File: src/rtl/ps2_space_key.sv
// PS/2 keyboard receiver that tracks whether the space bar is held.
// Exposes each correctly received byte and a frame-error strobe for debug.
module ps2_space_key #(
  parameter int TIMEOUT_CYCLES = 40000,
  parameter int FILTER_LEN     = 8
) (
  input  logic       clk,
  input  logic       rst,
  input  logic       ps2_clk,
  input  logic       ps2_data,
  output logic       space,
  output logic       byte_valid,
  output logic [7:0] rx_byte,
  output logic       frame_err
);

  localparam int CW = $clog2(TIMEOUT_CYCLES + 1);

  localparam logic [7:0] SC_SPACE = 8'h29;
  localparam logic [7:0] SC_BREAK = 8'hF0;
  localparam logic [7:0] SC_EXT   = 8'hE0;

  typedef enum logic [1:0] {RX_IDLE, RX_DATA, RX_PARITY, RX_STOP} rx_state_t;
  typedef enum logic [1:0] {DEC_NORMAL, DEC_BRK, DEC_EXT, DEC_EXT_BRK} dec_state_t;

  // ---------------- input conditioning ----------------
  logic [1:0]            clk_sync, data_sync;
  logic [FILTER_LEN-1:0] filt;
  logic                  fclk;
  logic                  din;
  logic                  fall;

  always_ff @(posedge clk) begin
    if (rst) begin
      clk_sync  <= '1;
      data_sync <= '1;
      filt      <= '1;
      fclk      <= 1'b1;
    end else begin
      clk_sync  <= {clk_sync[0], ps2_clk};
      data_sync <= {data_sync[0], ps2_data};
      filt      <= {filt[FILTER_LEN-2:0], clk_sync[1]};
      if (&filt)
        fclk <= 1'b1;
      else if (~|filt)
        fclk <= 1'b0;
    end
  end

  // Combinational so the edge is seen the cycle the filter fills with zeros.
  assign fall = fclk & ~|filt;
  assign din  = data_sync[1];

  // ---------------- receiver ----------------
  rx_state_t      rx_state, rx_nxt;
  logic [2:0]     bit_cnt, bit_nxt;
  logic [7:0]     shreg, sh_nxt;
  logic           par_bit, par_nxt;
  logic [CW-1:0]  tmo_cnt;
  logic           timeout;
  logic           bv_nxt, fe_nxt;
  logic [7:0]     rxb_nxt;

  assign timeout = (rx_state != RX_IDLE) && !fall &&
                   (tmo_cnt == CW'(TIMEOUT_CYCLES - 1));

  always_comb begin
    rx_nxt  = rx_state;
    bit_nxt = bit_cnt;
    sh_nxt  = shreg;
    par_nxt = par_bit;
    rxb_nxt = rx_byte;
    bv_nxt  = 1'b0;
    fe_nxt  = 1'b0;
    if (timeout) begin
      rx_nxt = RX_IDLE;
      fe_nxt = 1'b1;
    end else if (fall) begin
      unique case (rx_state)
        RX_IDLE: begin
          if (!din) begin
            rx_nxt  = RX_DATA;
            bit_nxt = 3'd0;
          end
        end
        RX_DATA: begin
          sh_nxt  = {din, shreg[7:1]};
          bit_nxt = bit_cnt + 3'd1;
          if (bit_cnt == 3'd7)
            rx_nxt = RX_PARITY;
        end
        RX_PARITY: begin
          par_nxt = din;
          rx_nxt  = RX_STOP;
        end
        RX_STOP: begin
          // Odd parity over data+parity, stop bit must be high.
          if (din && ^{shreg, par_bit}) begin
            rxb_nxt = shreg;
            bv_nxt  = 1'b1;
          end else begin
            fe_nxt  = 1'b1;
          end
          rx_nxt = RX_IDLE;
        end
        default: rx_nxt = RX_IDLE;
      endcase
    end
  end

  always_ff @(posedge clk) begin
    if (rst) begin
      rx_state   <= RX_IDLE;
      bit_cnt    <= 3'd0;
      shreg      <= 8'h00;
      par_bit    <= 1'b0;
      rx_byte    <= 8'h00;
      byte_valid <= 1'b0;
      frame_err  <= 1'b0;
    end else begin
      rx_state   <= rx_nxt;
      bit_cnt    <= bit_nxt;
      shreg      <= sh_nxt;
      par_bit    <= par_nxt;
      rx_byte    <= rxb_nxt;
      byte_valid <= bv_nxt;
      frame_err  <= fe_nxt;
    end
  end

  always_ff @(posedge clk) begin
    if (rst || fall || rx_state == RX_IDLE)
      tmo_cnt <= '0;
    else
      tmo_cnt <= tmo_cnt + 1'b1;
  end

  // ---------------- scan-code decoder ----------------
  dec_state_t dec_state, dec_nxt;
  logic       space_nxt;

  always_comb begin
    dec_nxt   = dec_state;
    space_nxt = space;
    if (frame_err) begin
      dec_nxt = DEC_NORMAL;
    end else if (byte_valid) begin
      unique case (dec_state)
        DEC_NORMAL: begin
          if (rx_byte == SC_BREAK)
            dec_nxt = DEC_BRK;
          else if (rx_byte == SC_EXT)
            dec_nxt = DEC_EXT;
          else if (rx_byte == SC_SPACE)
            space_nxt = 1'b1;
        end
        DEC_BRK: begin
          if (rx_byte == SC_SPACE)
            space_nxt = 1'b0;
          dec_nxt = DEC_NORMAL;
        end
        DEC_EXT:     dec_nxt = (rx_byte == SC_BREAK) ? DEC_EXT_BRK : DEC_NORMAL;
        DEC_EXT_BRK: dec_nxt = DEC_NORMAL;
        default:     dec_nxt = DEC_NORMAL;
      endcase
    end
  end

  always_ff @(posedge clk) begin
    if (rst) begin
      dec_state <= DEC_NORMAL;
      space     <= 1'b0;
    end else begin
      dec_state <= dec_nxt;
      space     <= space_nxt;
    end
  end

endmodule
File: config.mk
export PLATFORM = ihp-sg13g2
export DESIGN_NAME = ps2_space_key
export DESIGN_NICKNAME = d
export VERILOG_FILES = /design/src/rtl/ps2_space_key.sv
export SDC_FILE = /design/constraint.sdc
export NUM_CORES = 1
export LEC_CHECK = 0
export ABC_AREA = 1
export BUFFER_PORTS_ARGS = -buffer_cell sg13g2_buf_4
export CAP_MARGIN = 10
export CORE_ASPECT_RATIO = 1.2
export CORE_MARGIN = 35
export CORE_UTILIZATION = 63
export DETAILED_ROUTE_END_ITERATION = 7
export PLACE_DENSITY = 0.83
export SLEW_MARGIN = 20
export SYNTH_ARGS = -nofsm -noshare
export SYNTH_HDL_FRONTEND = slang
export SYNTH_SLANG_ARGS = --single-unit
File: constraint.sdc
create_clock -name clk -period 2.4 [get_ports clk]
set_clock_uncertainty 0.15 [all_clocks]
set_input_delay 0.48 -clock clk [delete_from_list [all_inputs] [get_ports clk]]
set_output_delay 0.48 -clock clk [all_outputs]
set_load 0.02 [all_outputs]
==> impl_metrics.py, run 1 <==
metrics = {
    "outcome": {
        "outcome": "finished, final reports clean",
    },
    "drt": {
        "detail-route-antenna-nets": 0,
        "via_per_inst": 5.19,
        "wl_metal3_um": 2540,
        "metal4_length_um": 147,
        "via_count": 1848,
        "first_pass_iters": 4,
        "wl_per_cell_um": 17.1,
        "drc_errors": 0,
        "drt-metal2-wl_um": 3400,
        "routed_wl_um": 6090,
        "initialDrtViolationCount": 124,
    },
    "power": {
        "power.leakage_nw": 115,
        "power.density_nw_per_um2": 295,
        "vdd_drop_max_uv": 2530,
        "p_total_mw": 1.57,
    },
    "yosys": {
        "syn_area_um2": 4590,
        "synth_comb_area_leader": "simple AND/OR/NAND/NOR gates",
        "avgSynthCellArea_um2": 16.7,
        "yosys.area_share.simple": 0.206,
        "synth_cell_types": 24,
        "yosys_warnings": 1,
        "synth.area.mux_share": 0,
        "ys_ff_latch": 56,
        "synthesis.instances": 275,
        "ys_seq_area_frac": 0.598,
        "synth-xor-area-share": 0.0285,
        "synth_compound_area_frac": 0.0977,
    },
    "clocking": {
        "tritoncts": "built",
        "clk_pin_slew_ns": 0.05,
        "clock_latency_ns": 0.23,
        "ctsResizeCount": 0,
        "hold_buffers": 0,
        "clockBufferDepth": 2,
        "cts_buffers": 9,
        "cts_setup_buffers": 0,
        "htreeDepth": 3,
        "cts_root_buffer": "buf_4",
        "numClockSinks": 56,
    },
    "setup_path": {
        "cp-start-kind": "flip-flop",
        "critPathKind": "reg -> reg",
        "r2r_setup_slack_ns": 0.61,
        "critPathRequiredTime_ns": 2.36,
        "worstPathMaxFanout": 8,
        "cp.buffers_inverters": 4,
        "max_stage_delay_ns": 0.25,
        "crit_family": "simple AND/OR/NAND/NOR gates",
        "end_kind": "flip-flop",
        "timing.critical_path.arrival_ns": 1.75,
        "slowest_stage": "nand3_1",
        "crit_path_cell_trace": "inv_1 > nand4_1 > nor2_1 > nand2_1 > inv_1 > and3_1 > nand3_1 > buf_1 > buf_1 > o21ai_1 > a21oi_1",
    },
    "floorplanning": {
        "dieWidth_um": 148,
        "fp-row-count": 23,
        "chipHeight_um": 163,
        "start_util": 0.679,
        "tapCellCount": 0,
        "core_area_um2": 6760,
        "pin_count": 15,
        "fp.dieArea_um2": 24200,
    },
    "flow_run": {
        "cap_violations": 0,
    },
    "grt": {
        "grt_overflow": 0,
        "grt_max_degree": 9,
        "grt_usage": 0.0362,
        "antenna_found_initial": 0,
        "grt_pass1_vias": 1828,
        "grt_pass1_wl_um": 10200,
    },
    "finish": {
        "n_antenna_cell": 0,
        "nFillCells": 281,
        "syn2layout_area_growth_pct": 16.4,
        "layout-drive-gt1-share": 0.0871,
        "final_nets": 362,
    },
    "place": {
        "port-buffer-count": 14,
        "globalplace.congestion": 0.469,
        "dp_hpwl_um": 4920,
    },
    "sta": {
        "drv_slew": 0,
        "relSlewSlack": 0.873,
        "period_share": 0.746,
        "setup_tns_ns": 0,
        "period_needed_ns": 1.79,
        "worst_slew_pin_slew_ns": 0.318,
        "fmax_mhz": 558,
        "rsz0062_at_grt": "false",
        "setup-violations-final": 0,
        "finalHoldViolCount": 0,
        "drv_fanout": 0,
    },
    "worst_hold_path": {
        "hold_class": "reg -> reg",
    },
}
[report_power, final]
| group | internal, mW | switching [mW] |
|---|---|---|
| clock | 0.138 | 0.175 |
| combinational | 0.00636 | 0.0192 |
| sequential | 1.23 | 0.000969 |
[layout by cell type, fill, tap and decap left out, types with 2 or more instances in the layout]
master	instances
nand2b_1	6
a21oi_1	26
nand3_1	6
buf_4	23
nand2_1	21
nand4_1	5
nor2_1	31
nand2_2	2
inv_1	44
o21ai_1	22
tiehi	56
xnor2_1	9
nor3_2	3
nor2b_1	6
dfrbpq_1	56
nor4_1	6
nor3_1	18
buf_1	10
[final timing paths]
kind,startpoint,end,cells after the start
setup / recovery,filt[2]$_SDFF_PP1_,rx_byte[5]$_SDFFE_PP0P_,11
hold / removal,clk_sync[0]$_SDFF_PP1_,clk_sync[1]$_SDFF_PP1_,1
setup reg to reg,filt[2]$_SDFF_PP1_,rx_byte[5]$_SDFFE_PP0P_,11
hold reg to reg,clk_sync[0]$_SDFF_PP1_,clk_sync[1]$_SDFF_PP1_,1
[cells by family after synthesis]
group,Yosys count
AOI/OAI and AO/OA,49
buffers and inverters,52
DFF,56
xor gates and xnor gates,9
and+or+nand+nor,108
other,1
[worst register-to-register path, stage by stage (launching register included)]
cell and delay (ns):
dfrbpq_1 0.18, inv_1 0.06, nand4_1 0.12, nor2_1 0.11, nand2_1 0.11, inv_1 0.08
and3_1 0.15, nand3_1 0.25, buf_1 0.16, buf_1 0.14, o21ai_1 0.12, a21oi_1 0.05
[metrics by stage]
step	util	setup slack, ns	hold slack, ns	instances	instance area [um^2]
floorplan	-	0.942	0.103	330	4990
CTS	0.790	0.617	0.129	356	5340
global route	0.790	0.442	0.143	356	5340
finish	0.790	0.609	0.124	356	5340
global placement	0.771	0.730	0.105	347	5210
detailed placement	0.771	0.655	0.118	347	5210
[final cells by class]
type	instances	area, um^2	share of cell area
Clock buffer	9	131	0.0245
Sequential cell	56	2740	0.514
Tie cell	56	406	0.0761
Timing Repair Buffer	24	276	0.0516
Inverter	45	258	0.0483
Multi-Input combinational cell	166	1530	0.286
[routing by layer]
metal / vias up / GRT usage / part of all wire
Metal4: 0 / 0.000740 / 0.024
Metal5: - / 0 / 0
Metal2: 775 / 0.0938 / 0.56
Metal3: 30 / 0.0545 / 0.42
Metal1: 1043 / - / -
[state kept, by name (all words and copies together) (netlist names)]
name	count
tmo_cnt	16
filt	8
rx_byte	8
shreg	8
bit_cnt	3
clk_sync	2
data_sync	2
dec_state	2
rx_state	2
byte_valid	1
fclk	1
frame_err	1
par_bit	1
space	1
[synthesized netlist by cell type (all sizes together)]
| cell type | instances | area share |
|---|---|---|
| and3 | 1 | 0.0028 |
| nor2 | 31 | 0.049 |
| nand2b | 7 | 0.015 |
| tiehi | 1 | 0.0016 |
| a21o | 1 | 0.0028 |
| nor3 | 21 | 0.046 |
| inv | 45 | 0.056 |
| xnor2 | 9 | 0.028 |
| a21oi | 26 | 0.051 |
| nor2b | 7 | 0.015 |
| nand3 | 6 | 0.012 |
| nor4 | 6 | 0.014 |
| nand3b | 1 | 0.0028 |
| nand2 | 23 | 0.038 |
| buf | 7 | 0.012 |
| o21ai | 22 | 0.043 |
| nand4 | 5 | 0.012 |
| dfrbpq | 56 | 0.60 |
No activity file was read; power rests on OpenSTA's default activity.
==> run 2: changes to the inputs <==
- CORE_UTILIZATION: 63 -> 53
- PLACE_DENSITY: 0.83 -> 0.74
- clock period: 2.4 -> 1.6 ns (I/O delays scaled with it)
==> impl_metrics.py, run 2 (synthesis gave the netlist of run 1 again) <==
metrics = {
    "finish": {
        "largest-register": "tmo_cnt",
        "largest_register_ffs": 16,
        "final_nets": 370,
        "layout_common_cells": "dfrbpq_1, tiehi, inv_1, nor2_1, a21oi_1",
        "nFillCells": 419,
        "layout-drive-gt1-share": 0.0962,
        "final_core_util": 0.653,
        "n_antenna_cell": 0,
        "syn2layout_area_growth_pct": 18.2,
        "stdcell_area_um2": 5420,
    },
    "drt": {
        "drc_errors": 0,
        "detail-route-antenna-nets": 0,
        "routed_wl_um": 6380,
        "via_per_inst": 4.99,
        "metal4_length_um": 34,
        "drt-metal2-wl_um": 3890,
        "initialDrtViolationCount": 72,
        "wl_metal3_um": 2460,
        "via_count": 1818,
        "wl_per_cell_um": 17.5,
        "first_pass_iters": 4,
    },
    "floorplanning": {
        "fp-row-count": 26,
        "start_util": 0.553,
        "chipHeight_um": 172,
        "fp.dieArea_um2": 26600,
        "core_area_um2": 8300,
        "tapCellCount": 0,
        "pin_count": 15,
        "dieWidth_um": 155,
    },
    "grt": {
        "grt_overflow": 0,
        "grt_max_degree": 9,
        "grt_pass1_vias": 1779,
        "grt_pass1_wl_um": 10300,
        "antenna_found_initial": 0,
        "grt_usage": 0.0335,
    },
    "power": {
        "vdd_drop_max_uv": 3500,
        "power.leakage_nw": 203,
        "power.density_nw_per_um2": 436,
        "p_total_mw": 2.37,
    },
    "sta": {
        "relSlewSlack": 0.855,
        "worst_slew_pin_slew_ns": 0.363,
        "period_needed_ns": 1.46,
        "fmax_mhz": 686,
        "drv_slew": 0,
        "period_share": 0.911,
        "finalHoldViolCount": 0,
        "setup-violations-final": 0,
        "finalWorstSetupSlack_ns": 0.142,
        "setup_tns_ns": 0,
        "rsz0062_at_grt": "false",
        "drv_fanout": 0,
    },
    "place": {
        "place_ws_ns": 0.127,
        "placed_area_um2": 5280,
        "port-buffer-count": 14,
        "globalplace.congestion": 0.470,
        "dp_hpwl_um": 5030,
    },
    "clocking": {
        "clk_pin_slew_ns": 0.05,
        "clockBufferDepth": 2,
        "clock_latency_ns": 0.23,
        "htreeDepth": 3,
        "numClockSinks": 56,
        "cts_setup_buffers": 0,
        "ctsResizeCount": 0,
        "cts_root_buffer": "buf_4",
        "tritoncts": "built",
        "cts_buffers": 9,
        "hold_buffers": 0,
    },
    "setup_path": {
        "cp-start-kind": "flip-flop",
        "critPathRequiredTime_ns": 1.56,
        "worstPathMaxFanout": 6,
        "critPathKind": "reg -> reg",
        "timing.critical_path.arrival_ns": 1.42,
        "end_kind": "flip-flop",
    },
    "worst_hold_path": {
        "hold_class": "in -> reg",
    },
    "outcome": {
        "outcome": "finished, final reports clean",
    },
    "flow_run": {
        "cap_violations": 0,
    },
}
## run 2: cell type report
type	count	area (um^2)	area share
Sequential cell	56	2740	0.506
Multi-Input combinational cell	166	1530	0.283
Tie cell	56	406	0.0749
Timing Repair Buffer	32	352	0.0649
Inverter	45	258	0.0475
Clock buffer	9	131	0.0241
## run 2: worst paths after layout
kind	start	end	slack (ns)	cells past startpoint
max	filt[5]$_SDFF_PP1_	rx_byte[6]$_SDFFE_PP0P_	0.14	10
min	rst	frame_err$_SDFF_PP0_	0.1	2
max reg2reg	filt[5]$_SDFF_PP1_	rx_byte[6]$_SDFFE_PP0P_	0.14	10
min reg2reg	data_sync[0]$_SDFF_PP1_	data_sync[1]$_SDFF_PP1_	0.12	1
## run 2: per-layer routing
metal	track usage	vias up	share of wire
Metal1	-	1060	-
Metal2	0.0967	746	0.61
Metal3	0.0436	12	0.38
Metal4	0	0	0.0053
Metal5	0	-	0
## run 2: critical path, stage by stage (launching register included)
cell and delay, ns:
dfrbpq_1 0.18, inv_1 0.06, nand4_1 0.15, nor2_2 0.10, nand2_2 0.07, inv_1 0.06, and3_1 0.14, nand3_1 0.10
buf_1 0.12, buf_1 0.12, a21oi_1 0.09
## run 2: power by group
group	internal [mW]	switching, mW
clock	0.207	0.267
combinational	0.00953	0.0287
sequential	1.85	0.00143
## run 2: stage by stage
stage / std cells / hold WS (ns)
2_1_floorplan: 330 / 0.103
5_1_grt: 364 / 0.0802
4_1_cts: 364 / 0.0886
3_5_place_dp: 355 / 0.112
6_report: 364 / 0.0971
3_3_place_gp: 355 / 0.105
==> run 3: changes to the inputs <==
- CORE_UTILIZATION: 53 -> 59
- PLACE_DENSITY: 0.74 -> 0.78
- clock period: 1.6 -> 1.51 ns (I/O delays scaled with it)
==> impl_metrics.py, run 3 (synthesis gave the netlist of run 1 again) <==
metrics = {
    "finish": {
        "final_core_util": 0.750,
        "layout_common_cells": "tiehi, dfrbpq_1, inv_1, nor2_1, a21oi_1",
        "stdcell_area_um2": 5450,
        "largest_register_ffs": 16,
        "n_antenna_cell": 0,
        "largest-register": "tmo_cnt",
        "layout_commonest_cell": "tiehi",
        "syn2layout_area_growth_pct": 18.8,
        "final_nets": 371,
        "layout-drive-gt1-share": 0.132,
        "finalNonFillerCells": 365,
    },
    "place": {
        "placed_area_um2": 5250,
        "place_ws_ns": 0.0282,
        "dp.cells": 352,
        "globalplace.congestion": 0.495,
        "port-buffer-count": 14,
        "dp_hpwl_um": 4930,
    },
    "setup_path": {
        "end_kind": "flip-flop",
        "critPathKind": "reg -> reg",
        "crit_family": "XOR/XNOR gates",
        "worstPathMaxFanout": 7,
        "max_stage_delay_ns": 0.24,
        "critPathRequiredTime_ns": 1.47,
        "path_common_cell": "xnor2_1",
        "cp.buffers_inverters": 2,
        "timing.critical_path.arrival_ns": 1.37,
        "cp-start-kind": "flip-flop",
        "slowest_stage": "dfrbpq_1",
        "crit_path_cell_trace": "xnor2_1 > xnor2_1 > xnor2_1 > xnor2_1 > nand3_1 > buf_2 > buf_1 > a21oi_1",
    },
    "floorplanning": {
        "start_util": 0.631,
        "chipHeight_um": 167,
        "core_area_um2": 7270,
        "pin_count": 15,
        "fp-row-count": 24,
        "fp.dieArea_um2": 25100,
        "dieWidth_um": 151,
        "tapCellCount": 0,
    },
    "sta": {
        "rsz0062_at_grt": "true",
        "drv_slew": 0,
        "period_share": 0.932,
        "finalWorstSetupSlack_ns": 0.102,
        "drv_fanout": 0,
        "setup-violations-final": 0,
        "period_needed_ns": 1.41,
        "finalHoldViolCount": 0,
        "fmax_mhz": 710,
        "worst_slew_pin_slew_ns": 0.229,
        "relSlewSlack": 0.909,
    },
    "power": {
        "power.density_nw_per_um2": 460,
        "power.leakage_nw": 139,
        "p_total_mw": 2.51,
        "vdd_drop_max_uv": 5840,
    },
    "drt": {
        "initialDrtViolationCount": 117,
        "via_per_inst": 5.04,
        "wl_metal3_um": 2440,
        "via_count": 1840,
        "routed_wl_um": 6230,
        "drt-metal2-wl_um": 3660,
        "detail-route-antenna-nets": 0,
        "drc_errors": 0,
        "wl_per_cell_um": 17.1,
        "first_pass_iters": 4,
        "metal4_length_um": 119,
    },
    "grt": {
        "grt_pass1_vias": 1796,
        "antenna_found_initial": 0,
        "grt_overflow": 0,
        "grt_max_degree": 9,
        "grt_usage": 0.0349,
        "grt_pass1_wl_um": 10300,
    },
    "clocking": {
        "numClockSinks": 56,
        "cts_buffers": 9,
        "clk_pin_slew_ns": 0.05,
        "tritoncts": "built",
        "htreeDepth": 3,
        "cts_root_buffer": "buf_4",
        "clockBufferDepth": 2,
        "clock_latency_ns": 0.23,
    },
    "worst_hold_path": {
        "hold_class": "in -> reg",
    },
    "outcome": {
        "outcome": "finished, final reports clean",
    },
    "flow_run": {
        "cap_violations": 0,
    },
}
[run 3: changes by cell type in the layout (fill, tap and decap cells not counted), sizes merged]
cell  previous run  this run
buf             41        42
[run 3: cell type report]
| class | count | area, um^2 |
|---|---|---|
| sequential | 56 | 2750 |
| fill | 337 | 1820 |
| multi-input combinational | 166 | 1540 |
| tie | 56 | 406 |
| timing repair buffer | 33 | 357 |
| inverter | 45 | 265 |
| clock buffer | 9 | 131 |
[run 3: what timing repair did]
action	4_1_cts	5_1_grt
gates resized for setup	0	15
endpoints found under the setup margin	0	23
hold buffers	0	0
setup buffers	0	4
[run 3: where the power goes]
group / switching (mW) / internal, mW
Combinational: 0.0308 / 0.0101
Sequential: 0.00170 / 1.96
Clock: 0.285 / 0.220
Total: 0.318 / 2.19
[run 3: stage by stage]
stage	TNS [ns]	hold slack (ns)
after floorplan	0	0.103
after global placement	0	0.106
after detailed placement	0	0.111
after CTS	0	0.0673
after global routing	-0.00704	0.0590
final	0	0.0757
[run 3: layer usage]
metal	share of wire	track usage
Metal5	0	0
Metal4	0.019	0
Metal3	0.39	0.0505
Metal2	0.59	0.0928
[run 3: final timing paths]
kind / slack (ns) / cells past startpoint / from / to
min reg2reg: 0.12 / 1 / tmo_cnt[0]$_SDFF_PP0_ / tmo_cnt[0]$_SDFF_PP0_
min: 0.08 / 2 / rst / frame_err$_SDFF_PP0_
max: 0.10 / 8 / shreg[1]$_SDFFE_PP0P_ / rx_byte[5]$_SDFFE_PP0P_
max reg2reg: 0.10 / 8 / shreg[1]$_SDFFE_PP0P_ / rx_byte[5]$_SDFFE_PP0P_
